**src/rtl/fp_div_operand_loader.sv**
```systemverilog
// Byte-serial operand loader for the combinational fp_division block: assembles
// dividend/divisor from a valid/ready byte stream, waits for settle, captures the quotient.
module fp_div_operand_loader #(
  parameter int unsigned SETTLE_CYCLES = 2
) (
  input  logic        clk,
  input  logic        rst,
  input  logic [7:0]  byte_in,
  input  logic        byte_valid,
  input  logic        byte_sof,
  output logic        byte_ready,
  output logic [31:0] op_a,
  output logic [31:0] op_b,
  input  logic [31:0] div_out,
  output logic [31:0] res,
  output logic        res_valid,
  input  logic        res_ready,
  output logic        div_by_zero,
  output logic        busy
);

  typedef enum logic [1:0] {
    ST_LOAD   = 2'd0,
    ST_SETTLE = 2'd1,
    ST_DONE   = 2'd2
  } state_t;

  localparam logic [3:0] SETTLE_INIT = 4'(SETTLE_CYCLES - 1);

  // Sign bit is ignored so that both +0 and -0 divisors are flagged.
  function automatic logic mag_is_zero(input logic [31:0] v);
    return (v[30:0] == 31'd0);
  endfunction

  state_t      state_r, state_s;
  logic [2:0]  idx_r, idx_s, eff_idx_s;
  logic [3:0]  cnt_r, cnt_s;
  logic [31:0] op_a_r, op_a_s, op_b_r, op_b_s, res_r, res_s;
  logic        res_valid_r, res_valid_s;
  logic        ready_r, ready_s;
  logic        dbz_r, dbz_s;
  logic        accept_s;

  // Next state, operand byte steering, settle countdown and result capture
  always_comb begin
    state_s     = state_r;
    idx_s       = idx_r;
    cnt_s       = cnt_r;
    op_a_s      = op_a_r;
    op_b_s      = op_b_r;
    res_s       = res_r;
    res_valid_s = res_valid_r;
    ready_s     = ready_r;
    dbz_s       = dbz_r;
    accept_s    = byte_valid && ready_r;
    eff_idx_s   = byte_sof ? 3'd0 : idx_r;
    case (state_r)
      ST_LOAD: begin
        ready_s = 1'b1;
        if (accept_s) begin
          case (eff_idx_s)
            3'd0:    op_a_s[31:24] = byte_in;
            3'd1:    op_a_s[23:16] = byte_in;
            3'd2:    op_a_s[15:8]  = byte_in;
            3'd3:    op_a_s[7:0]   = byte_in;
            3'd4:    op_b_s[31:24] = byte_in;
            3'd5:    op_b_s[23:16] = byte_in;
            3'd6:    op_b_s[15:8]  = byte_in;
            3'd7:    op_b_s[7:0]   = byte_in;
            default: op_a_s        = op_a_r;
          endcase
          if (eff_idx_s == 3'd7) begin
            state_s = ST_SETTLE;
            idx_s   = 3'd0;
            cnt_s   = SETTLE_INIT;
            ready_s = 1'b0;
          end else begin
            idx_s = eff_idx_s + 3'd1;
          end
        end else begin
          idx_s = idx_r;
        end
      end
      ST_SETTLE: begin
        ready_s = 1'b0;
        if (cnt_r == 4'd0) begin
          state_s     = ST_DONE;
          res_s       = div_out;
          dbz_s       = mag_is_zero(op_b_r);
          res_valid_s = 1'b1;
        end else begin
          cnt_s = cnt_r - 4'd1;
        end
      end
      ST_DONE: begin
        if (res_ready) begin
          state_s     = ST_LOAD;
          res_valid_s = 1'b0;
          ready_s     = 1'b1;
        end else begin
          state_s = ST_DONE;
        end
      end
      default: begin
        state_s     = ST_LOAD;
        idx_s       = 3'd0;
        res_valid_s = 1'b0;
        ready_s     = 1'b0;
      end
    endcase
  end

  // State and datapath registers
  always_ff @(posedge clk or posedge rst) begin
    if (rst) begin
      state_r     <= ST_LOAD;
      idx_r       <= 3'd0;
      cnt_r       <= 4'd0;
      op_a_r      <= 32'd0;
      op_b_r      <= 32'd0;
      res_r       <= 32'd0;
      res_valid_r <= 1'b0;
      ready_r     <= 1'b0;
      dbz_r       <= 1'b0;
    end else begin
      state_r     <= state_s;
      idx_r       <= idx_s;
      cnt_r       <= cnt_s;
      op_a_r      <= op_a_s;
      op_b_r      <= op_b_s;
      res_r       <= res_s;
      res_valid_r <= res_valid_s;
      ready_r     <= ready_s;
      dbz_r       <= dbz_s;
    end
  end

  assign byte_ready  = ready_r;
  assign op_a        = op_a_r;
  assign op_b        = op_b_r;
  assign res         = res_r;
  assign res_valid   = res_valid_r;
  assign div_by_zero = dbz_r;
  assign busy        = (state_r != ST_LOAD);

endmodule

```
**config.mk**
```make
export PLATFORM = asap7
export DESIGN_NAME = fp_div_operand_loader
export DESIGN_NICKNAME = d
export VERILOG_FILES = /design/src/rtl/fp_div_operand_loader.sv
export SDC_FILE = /design/constraint.sdc
export NUM_CORES = 1
export LEC_CHECK = 0
export BUFFER_PORTS_ARGS = -buffer_cell BUFx2_ASAP7_75t_R
export CAP_MARGIN = 20
export CORE_UTILIZATION = 49
export CORNER = TC
export DETAILED_ROUTE_END_ITERATION = 10
export PLACE_DENSITY = 0.85
export SLEW_MARGIN = 15
export SYNTH_ARGS = -nofsm -noshare
export SYNTH_HDL_FRONTEND = slang
export SYNTH_SLANG_ARGS = --single-unit
```
**constraint.sdc**
```tcl
# times in ps, capacitances in fF
create_clock -name clk -period 610 [get_ports clk]
set_input_delay 61 -clock clk [delete_from_list [all_inputs] [get_ports clk]]
set_output_delay 61 -clock clk [all_outputs]
set_load 1 [all_outputs]
```
=== After elaboration in Yosys (flattened, before gate mapping) ===
Index checks and enable logic that the tools add are counted.

* Flip-flop bits (word level): 108
* Bits of input ports: 45
* Output and inout bits: 100

* $add $sub $neg: 2
* Eq/ne operators: 14
* Mux-type cells: 20
* Bitwise gates (word level): 2
* Reductions and logical operators: 21

{| class="wikitable"
|+ Operators by type and width
! kind !! count
|-
| $logic_not A31 Y1 || 1
|-
| $reduce_and A3 Y1 || 10
|-
| $eq A3 B3 Y1 const B || 4
|-
| $mux W4 || 3
|-
| $ne A2 B2 Y1 const B || 5
|-
| $mux W3 || 3
|-
| $mux W2 || 4
|-
| $pmux W4 S2 || 1
|-
| $eq A3 B2 Y1 const B || 2
|-
| $pmux W2 S3 || 1
|-
| $pmux W3 S2 || 1
|-
| $mux W1 || 5
|-
| $logic_not A4 Y1 || 1
|-
| $reduce_and A2 Y1 || 2
|-
| $reduce_and A4 Y1 || 1
|-
| $reduce_bool A2 Y1 || 2
|-
| $sub A4 B1 Y4 const B || 1
|-
| $add A3 B1 Y3 const B || 1
|-
| $eq A3 B1 Y1 const B || 1
|-
| $logic_not A3 Y1 || 1
|-
| $pmux W1 S3 || 1
|-
| $eq A2 B1 Y1 const B || 1
|-
| $eq A2 B2 Y1 const B || 1
|-
| $logic_not A2 Y1 || 1
|-
| 4 further kinds || 5
|}

=== Depth between registers and ports, before layout ===
Gate-level depths: netlist of the first run.

* Word-level depth: 5
* Mapped depth: 8
* Depth with buffers taken out: 5

=== Worst setup path after synthesis of the first run ===
Ideal clock, no wire load.

* Path type: register -> register
* Start point: register state_r[1]
* End point: register op_b_r[24] (netlist: op_b[24])
* Arrival time: 261.2 ps
* Data required time: 591.2 ps
* Setup slack: 330.0 ps
* Cell stages (with the launch flop): 9
* Path buffers: 3
* Clock period less this slack: 280.0 ps
* Path through: DFFASRHQNx1 BUFx12f INVx5 OR4x1 OR5x1 BUFx6f BUFx12f NAND2x1 OA21x2

* Cells in the longest elaborated chain, start to end: 2

{| class="wikitable"
|+ Ends and longest elaborated chain
! item !! line !! RTL
|-
| start: declaration || 35 || <nowiki>state_t state_r, state_s;</nowiki>
|-
| start signal: assignment || 126 || <nowiki>state_r <= state_s;</nowiki>
|-
| $logic_not A2 Y1 || 57 || <nowiki>case (state_r)</nowiki>
|-
| $reduce_and A3 Y1 (no source line) || - ||
|-
| end signal: assignment || 130 || <nowiki>op_b_r <= op_b_s;</nowiki>
|-
| end: declaration || 38 || <nowiki>logic [31:0] op_a_r, op_a_s, op_b_r, op_b_s, res_r, res_s;</nowiki>
|}

Every way passes these cells.
A chain may end at the register's enable or synchronous reset.

=== Worst setup path after layout of the first run ===
* Start point: register state_r[0]
* End point: register res_r[1] (netlist: res[1])

* Cells in the longest elaborated chain, start to end: 2

{| class="wikitable"
|+ Ends and longest elaborated chain
! item !! line !! RTL
|-
| $eq A2 B1 Y1 || 57 ||
|-
| $reduce_and A2 Y1 (no source line) || - ||
|-
| end signal: assignment || 131 || <nowiki>res_r <= res_s;</nowiki>
|-
| end: declaration || 38 ||
|}

Every way passes these cells.

==> run summary, run 1 <==
Final hold vios = 0
Finish-stage setup viols = 0
Sort of element at the end of the critical path = flop
Most congested layer reported by global routing = M2
Vias per std cell = 6.22
Global-route wire length before repair = 2.39 mm
Number of buffers added on ports = 144
Maximum clock skew at final layout = 4.79 ps
FF+latch count, synth = 108
Rows = 45
Clock tree from TritonCTS = built
Hold-fix buffers, CTS = 0
Effective utilization at floorplan = 0.496
Endpoint of the lowest-slack register-to-register path = res[1]$_DFFE_PP0P_
Post-layout net count = 784
Most repeated cell in the gate-level netlist after synthesis = INVx1
Number of inserted filler cells in the final layout = 729
Sum of net half-perimeters after detailed placement = 1.13 mm
Clock network latency to the later pin of the worst-skew pair = 67 ps
RSZ-0062 raised after global routing = false
Wire length on M4 = 212 µm
# clock sinks = 108
Critical setup path kind = flop to flop
Share of the synthesized area in the top cell type = 0.556
Startpoint kind of the worst setup timing path = flop
Die height = 14.3 µm
Hold Path End = res[5]$_DFFE_PP0P_
H-Tree Level Count = 3
Drt drc = 0
Overflow after GRT = 0
Number of different library cells in the post-synthesis netlist = 29
Total iterations of the first detailed-routing run = 4
M2 wire length = 573 µm
TritonCTS Buffers = 9
Cell count of the worst hold path = 2
Transition time at the pin with the least slew margin = 219 ps
Average instance area after synthesis = 0.147 µm²
Worst R2R Path Depth = 6
Die W = 14.3 µm
Pwr per Cell Area = 10,200 nW/µm²
Core Region = 148 µm²
Clock transition at path regs = 31 ps
M2 layer usage reported by global route = 0.224
Total die area = 203 µm²
Standby leakage power = 59.7 nW
Final worst-path cycle share = 0.614
Clock Root Buffer = BUFx4
Outcome = finished clean
Cell type with the highest aggregate area in the netlist = DFFASRHQNx1
M4 capacity usage during global routing = 0.0314
Arrival @ worst endpoint = 426 ps
Sequential fraction of the synthesis area = 0.556
M3 routing resource usage after global routing = 0.164
Dominant synthesized flop cell = DFFASRHQNx1
Via count of the first global-routing pass = 4,769
Post-detailed-routing wire length = 1.53 mm
Antenna-violating nets left = 0
Post-synthesis instance area = 73.6 µm²
I/O pin total = 145
Count of vias placed by the detailed router = 5,188
Number of max-slew violations in the final report = 0
Share of post-route cells with drive strength above 1 = 0.367
Top cells by instance count after synthesis = INVx1 (109), DFFASRHQNx1 (108), OA21x2 (100)
Maximum clock insertion buffer count = 2
Min-delay src = div_out[5]
Reg2reg setup slack = 235 ps
Worst vdd rail ir drop = 2.30 mV
WL M3 = 688 µm
Cells resized by post-CTS repair = 0
Post-synthesis cell count = 500
# diodes = 0
Warnings, synthesis = 1
Fin Hold WS = 11.2 ps
Peak clock frequency supported by timing = 2670 MHz
Total negative setup slack = 0 ps
Max cap viols = 0
Area growth from synthesis to layout = 23.2%
Share of flip-flops with an asynchronous set or reset after synthesis = 1.00
Global routing usage summed across all routing layers = 0.0906
Violation count after the first detailed-route iteration = 118
Cell types with the largest area share after synthesis = DFFASRHQNx1 (56%), OA21x2 (14%), NAND2x1 (12%), INVx1 (6.5%), BUFx6f (1.8%)
Final critical path time including I/O delays and setup = 375 ps
Data required time at the worst endpoint = 661 ps
Post-CTS setup-driven buffer insertion count = 0
Critical R2R Launch = state_r[0]$_DFFE_PP0P_
Pin count of the biggest net entering global routing = 75
RD Place Congestion = 0.589
Headroom to the max-slew limit = 0.317
Kind of path behind the tightest hold check = input port to flop
Average routed wire per standard cell = 1.83 µm
Maximum fanout along the worst path = 47
==> state kept, by name, summed over array words and instances, names as in the netlist <==
signal	cells
state_r	2
res_valid	1
res	32
op_a	32
div_by_zero	1
op_b	32
byte_ready	1
cnt_r	4
idx_r	3
==> critical path, stage by stage (launching register included) <==
cell,delay [ps]
DFFASRHQNx1,95
INVx2,31
AND5x2,54
NAND2x2,68
BUFx3,65
NAND2x1,18
OA21x2,24
==> where the power goes <==
group / total [mW] / switching (mW) / internal (mW)
sequential: 0.429 / 0.0811 / 0.347
clock: 0.119 / 0.0687 / 0.0506
combinational: 0.374 / 0.153 / 0.221
total: 0.922 / 0.303 / 0.619
==> cells in the final DEF (no fill, tap or decap), types with 4 or more instances in the layout <==
master	n
AND4x1	7
OR3x1	12
TIEHIx1	108
AND3x1	4
INVx1	108
DFFASRHQNx1	108
NAND2x1	98
BUFx4	9
AO21x1	9
OA21x2	100
BUFx2	145
==> layer usage <==
layer / vias to the layer above / part of all wire
M7: - / 0
M6: 0 / 0
M5: 0 / 0.035
M4: 58 / 0.14
M3: 401 / 0.45
M2: 2815 / 0.38
M1: 1914 / -
==> worst max-delay path by stage <==
stage,start,to
after floorplan,rst,byte_ready$_DFFE_PP0P_
after global placement,state_r[0]$_DFFE_PP0P_,res[5]$_DFFE_PP0P_
after global routing,state_r[0]$_DFFE_PP0P_,res[5]$_DFFE_PP0P_
after detailed placement,state_r[0]$_DFFE_PP0P_,res[1]$_DFFE_PP0P_
after CTS,state_r[0]$_DFFE_PP0P_,res[1]$_DFFE_PP0P_
final,state_r[0]$_DFFE_PP0P_,res[1]$_DFFE_PP0P_
==> final cells by class <==
type                            count  area, µm²  area share
Tap cell                           90       2.62      0.0289
Clock buffer                       13       1.57      0.0174
Clock inverter                      3      0.525     0.00579
Timing Repair Buffer              146       10.7       0.118
Sequential cell                   108       40.9       0.451
Tie cell                          108       4.72      0.0521
Multi-Input combinational cell    255       24.7       0.272
Inverter                          111       4.96      0.0546
==> through the flow <==
stage	std cells	power (mW)	setup WS (ps)	util	instance area [µm²]
floorplan	607	0.678	261	-	78.3
global placement	818	0.803	246	0.598	88.6
detailed placement	818	0.811	239	0.598	88.6
CTS	834	0.926	233	0.612	90.7
global route	834	0.956	220	0.612	90.7
finish	834	0.922	235	0.612	90.7
==> logic make-up after synthesis <==
group	share of synthesized area
AO/OA/AOI/OAI	0.161
flip-flops	0.556
other	0.000594
AND/OR/NAND/NOR	0.174
buffers and inverters	0.108
No activity file was read; power rests on OpenSTA's default activity.
==> run 2, diff against run 1 <==
- ABC_AREA: unset -> 1
- PLACE_DENSITY: 0.85 -> 0.84
- clock period: 610 -> 356 ps (I/O delays scaled with it)
==> run 2 against run 1 <==
Net effect: area after synthesis grew 10%; clock power up 57%; core utilization up 2.1 points; maximum frequency rose by 24%; worst hold slack got worse by 1.9 ps; power rose by 53%; first-iteration DRC count increased by 130%; worst setup slack worse by 180 ps; sequential power up 34%; non-clock buffer count up 50; register-to-register slack lost 180 ps; synthesized cell count up 19%.
==> run summary, run 2 <==
Outcome = finished clean
Die height = 14.9 µm
Placed cell count = 927
Final worst-path cycle share = 0.849
Post-route total power = 1.41 mW
Cell type with the highest aggregate area in the netlist = DFFASRHQNx1
Leading cell type in the layout, fill and taps excluded = BUFx2
Maximum clock insertion buffer count = 2
Clock transition at path regs = 29 ps
Maximum clock skew at final layout = 5.11 ps
Data required time at the worst endpoint = 404 ps
RD Place Congestion = 0.577
TritonCTS Buffers = 9
Global-route wire length before repair = 2.85 mm
Warnings, synthesis = 1
Maximum fanout along the worst path = 13
Kind of path behind the tightest hold check = input port to flop
Multi-input gate area in the final layout = 32.6 µm²
Critical setup path kind = flop to flop
Hold Path End = op_a[30]$_DFFE_PP0P_
Worst vdd rail ir drop = 3.56 mV
Clock Root Buffer = BUFx4
Cell count of the worst hold path = 4
Antenna-violating nets left = 0
Cell types with the largest area share after synthesis = DFFASRHQNx1 (51%), NAND2x1 (11%), AO21x1 (7.1%), INVx1 (6.7%), OAI21x1 (4.0%)
Sequential fraction of the synthesis area = 0.505
Average instance area after synthesis = 0.137 µm²
Headroom to the max-slew limit = 0.441
Post-synthesis cell count = 593
Total die area = 221 µm²
Vias per std cell = 6.23
Drt drc = 0
Max cap viols = 0
Share of post-route cells with drive strength above 1 = 0.279
Die W = 14.9 µm
H-Tree Level Count = 3
Clock tree from TritonCTS = built
Top cells by instance count after synthesis = INVx1 (124), DFFASRHQNx1 (108), NAND2x1 (106)
Arrival @ worst endpoint = 350 ps
Total iterations of the first detailed-routing run = 4
Pin count of the biggest net entering global routing = 57
WL M3 = 873 µm
Endpoint of the lowest-slack register-to-register path = op_a[11]$_DFFE_PP0P_
Post-layout net count = 931
Reg2reg setup slack = 54 ps
Critical R2R Launch = state_r[1]$_DFFE_PP0P_
# clock sinks = 108
Total negative setup slack = 0 ps
Post-synthesis instance area = 81.1 µm²
Share of flip-flops with an asynchronous set or reset after synthesis = 1.00
Cell with the largest stage delay on the worst path = DFFASRHQNx1
# diodes = 0
Commonest cells after routing, fill and taps aside = BUFx2 (189), INVx1 (123), DFFASRHQNx1 (108), TIEHIx1 (108), NAND2x1 (106)
Via count of the first global-routing pass = 5,596
Sum of net half-perimeters after detailed placement = 1.28 mm
Rows = 47
RSZ-0062 raised after global routing = false
Crit path largest cell delay = 89 ps
Post-detailed-routing wire length = 1.79 mm
Transition time at the pin with the least slew margin = 179 ps
Min-delay src = byte_in[6]
Violation count after the first detailed-route iteration = 267
Overflow after GRT = 0
Global routing usage summed across all routing layers = 0.0990
I/O pin total = 145
Clock network latency to the later pin of the worst-skew pair = 67 ps
Critical path, cell by cell = AND2x4, NAND2x2, NOR2x2, NAND2x2, NAND2x1, NAND2x1
Startpoint kind of the worst setup timing path = flop
Post-route insts no fill = 984
Number of buffers added on ports = 144
M2 wire length = 620 µm
Most repeated cell in the gate-level netlist after synthesis = INVx1
Number of different library cells in the post-synthesis netlist = 27
Finish-stage setup viols = 0
Number of inserted filler cells in the final layout = 858
Sequential Area = 40.9 µm²
Area growth from synthesis to layout = 26.8%
Number of max-slew violations in the final report = 0
Pwr per Cell Area = 13,700 nW/µm²
Effective utilization at floorplan = 0.499
Final hold vios = 0
Standby leakage power = 70.8 nW
FF+latch count, synth = 108
Count of vias placed by the detailed router = 6,129
Core Region = 162 µm²
Average routed wire per standard cell = 1.82 µm
Share of the synthesized area in the top cell type = 0.505
Wire length on M4 = 230 µm
Peak clock frequency supported by timing = 3310 MHz
Worst R2R Path Depth = 6
Dominant synthesized flop cell = DFFASRHQNx1
Final critical path time including I/O delays and setup = 302 ps
Sort of element at the end of the critical path = flop
==> run 2: worst max-delay path: cells and delay by family, from the launching register on <==
family	cells	cell delay [ps]
AND/OR/NAND/NOR	6	191
flip-flops	1	89
==> run 2: layer usage <==
metal / vias up / GRT usage / share of wire
M6: 0 / 0 / 0
M2: 3253 / 0.232 / 0.35
M5: 2 / 0.0301 / 0.035
M3: 492 / 0.196 / 0.49
M1: 2304 / - / -
M4: 78 / 0.0277 / 0.13
M7: - / 0 / 0
==> run 2: per-stage QoR <==
| step | instance area (µm²) | setup slack [ps] | util | hold slack (ps) |
|---|---|---|---|---|
| CTS | 103 | 56.1 | 0.633 | 0.0548 |
| floorplan | 85.7 | 32.4 | - | 43.4 |
| finish | 103 | 53.9 | 0.633 | 9.31 |
| global route | 103 | 43.1 | 0.633 | 4.90 |
| detailed placement | 98.2 | 58.5 | 0.604 | 59.3 |
| global placement | 98.2 | 64.4 | 0.604 | 56.8 |
==> run 2: layout make-up <==
type	instances	area share
clock inverter	1	0.000709
tap	94	0.0267
timing repair buffer	196	0.140
tie	108	0.0460
multi-input combinational	335	0.318
sequential	108	0.398
inverter	128	0.0557
clock buffer	14	0.0147
==> run 2: how the worst max path moves through the flow <==
| stage | startpoint | slack [ps] | cells after the start | end |
|---|---|---|---|---|
| after floorplan | rst | 32 | 1 | byte_ready$_DFFE_PP0P_ |
| after global placement | state_r[1]$_DFFE_PP0P_ | 64 | 6 | op_a[15]$_DFFE_PP0P_ |
| after detailed placement | state_r[1]$_DFFE_PP0P_ | 59 | 6 | op_a[8]$_DFFE_PP0P_ |
| after CTS | state_r[1]$_DFFE_PP0P_ | 56 | 6 | op_a[8]$_DFFE_PP0P_ |
| after global routing | state_r[1]$_DFFE_PP0P_ | 43 | 6 | op_a[11]$_DFFE_PP0P_ |
| final | state_r[1]$_DFFE_PP0P_ | 54 | 6 | op_a[11]$_DFFE_PP0P_ |
==> run 2: power by group <==
group | switching [mW] | total (mW) | internal, mW
combinational | 0.360 | 0.646 | 0.286
clock | 0.111 | 0.187 | 0.0763
sequential | 0.0818 | 0.575 | 0.493
==> run 2: cells by family after synthesis <==
logic type      Yosys count  share of synthesized area
flops                   108                      0.505
other cells               1                   0.000540
compound gates          102                      0.123
simple gates            233                      0.280
buf+inv                 149                     0.0917
==> run 2: repair_timing <==
action                    CTS  global route
setup buffers               0             0
hold endpoints to repair   53             1
gates resized for setup     0             0
hold buffers               41             1
==> run 3, diff against run 2 <==
- clock period: 356 -> 300 ps (I/O delays scaled with it)
==> run 3 against run 2 <==
Net effect: combinational power increased by 19%; maximum frequency increased by 9.8%; global-route usage about the same; register-to-register slack got worse by 29 ps; wire length increased by 0.22%; sequential share of layout area decreased by 0.42 points; cell area increased by 1.1%; first-iteration DRC count decreased by 30%; critical path depth decreased by 1; via count about the same; flip-flop and latch count unchanged; sequential power increased by 19%; largest cell class unchanged.
==> run summary, run 3 (synthesized netlist as in run 2, its figures left out) <==
H-Tree Level Count = 3
Worst setup path endpoint = op_b[4]$_DFFE_PP0P_
Share of post-route cells with drive strength above 1 = 0.286
Clock network latency to the later pin of the worst-skew pair = 66 ps
Worst vdd rail ir drop = 4.25 mV
Clock transition at path regs = 29 ps
Kind of path behind the tightest hold check = input port to flop
Maximum fanout along the worst path = 19
Worst R2R Path Depth = 5
# diodes = 0
Standby leakage power = 72.5 nW
Outcome = finished clean
Min-delay src = byte_in[5]
Pre-CTS setup slack = 29.7 ps
Critical path, cell by cell = NAND2x2, NOR2x2, NAND3x2, NAND2x1, OAI21x1
Arrival @ worst endpoint = 321 ps
Overflow after GRT = 0
Drt drc = 0
Area growth from synthesis to layout = 28.2%
Clock Root Buffer = BUFx4
Crit path largest cell delay = 95 ps
Post-route total power = 1.69 mW
RD Place Congestion = 0.588
Reg2reg setup slack = 25 ps
Maximum clock insertion buffer count = 2
Count of vias placed by the detailed router = 6,126
Total negative setup slack = 0 ps
Peak clock frequency supported by timing = 3630 MHz
Total die area = 221 µm²
Worst path setup slack after routing = 24.9 ps
Final worst-path cycle share = 0.917
Data required time at the worst endpoint = 346 ps
Transition time at the pin with the least slew margin = 124 ps
Critical setup path kind = flop to flop
Final critical path time including I/O delays and setup = 275 ps
Via count of the first global-routing pass = 5,506
Core Region = 162 µm²
Headroom to the max-slew limit = 0.613
Critical R2R Launch = state_r[0]$_DFFE_PP0P_
Pwr per Cell Area = 16,300 nW/µm²
Average routed wire per standard cell = 1.80 µm
Maximum clock skew at final layout = 4.59 ps
Sum of net half-perimeters after detailed placement = 1.27 mm
Pin count of the biggest net entering global routing = 49
Commonest cells after routing, fill and taps aside = BUFx2 (193), INVx1 (123), DFFASRHQNx1 (108), TIEHIx1 (108), NAND2x1 (106)
Number of buffers added on ports = 144
Final hold vios = 0
Post-detailed-routing wire length = 1.79 mm
Leading cell type in the layout, fill and taps excluded = BUFx2
Global-route wire length before repair = 2.82 mm
Cell with the largest stage delay on the worst path = DFFASRHQNx1
Post-Route Utilization = 0.640
Endpoint of the lowest-slack register-to-register path = op_b[4]$_DFFE_PP0P_
RSZ-0062 raised after global routing = false
First element of the critical path = state_r[0]$_DFFE_PP0P_
Effective utilization at floorplan = 0.499
Post-CTS setup-driven buffer insertion count = 0
Clock tree from TritonCTS = built
Violation count after the first detailed-route iteration = 187
Die W = 14.9 µm
I/O pin total = 145
Finish-stage setup viols = 0
Rows = 47
Global routing usage summed across all routing layers = 0.0988
Sort of element at the end of the critical path = flop
Total iterations of the first detailed-routing run = 4
Die height = 14.9 µm
Vias per std cell = 6.17
Max cap viols = 0
Post-layout net count = 939
Number of max-slew violations in the final report = 0
Antenna-violating nets left = 0
# clock sinks = 108
Startpoint kind of the worst setup timing path = flop
Fin Hold WS = 4.83 ps
TritonCTS Buffers = 9
==> run 3: metal layers <==
metal | GRT usage | vias up | wire, µm
M2 | 0.238 | 3262 | 641
M6 | 0 | 0 | 0
M1 | - | 2321 | -
M5 | 0.0273 | 0 | 51
M4 | 0.0314 | 69 | 224
M7 | 0 | - | 0
M3 | 0.189 | 474 | 872
==> run 3: where the power goes <==
group	leakage [nW]	switching [mW]	internal, mW
registers	17.2	0.0973	0.585
logic	52.9	0.426	0.342
clock network	2.37	0.134	0.108
==> run 3: worst min path at each step <==
stage | cells after the start | to | slack [ps]
finish | 4 | op_a[13]$_DFFE_PP0P_ | 5
global route | 4 | op_a[13]$_DFFE_PP0P_ | 0.7
CTS | 4 | op_a[30]$_DFFE_PP0P_ | 0.1
detailed placement | 1 | res_valid$_DFFE_PP0P_ | 57
global placement | 1 | res_valid$_DFFE_PP0P_ | 57
floorplan | 2 | op_a[24]$_DFFE_PP0P_ | 38
==> run 3: final cells by class <==
cell class	count	area, µm²
Clock buffer	14	1.72
Tap cell	94	2.74
Timing Repair Buffer	204	15.2
Clock inverter	2	0.175
Inverter	128	5.73
Tie cell	108	4.72
Sequential cell	108	40.9
Fill cell	824	58.5
Multi-Input combinational cell	335	32.6
==> run 3: worst max-delay path, delay by kind of cell (launching register included) <==
kind               cells  cell delay [ps]
AOI/OAI and AO/OA      1               12
DFF                    1               95
and+or+nand+nor        4              144
==> run 3: per-stage QoR <==
step                      instances  instance area, µm²
after floorplan                 700                85.8
after global placement          929                98.5
after detailed placement        929                98.5
after CTS                       988                 104
after global routing            993                 104
final                           993                 104
==> run 3: timing repair <==
item / in CTS / in global routing
hold endpoints to repair: 83 / 7
resized for setup: 0 / 0
setup endpoints to repair: 0 / 0
hold buffers: 43 / 5
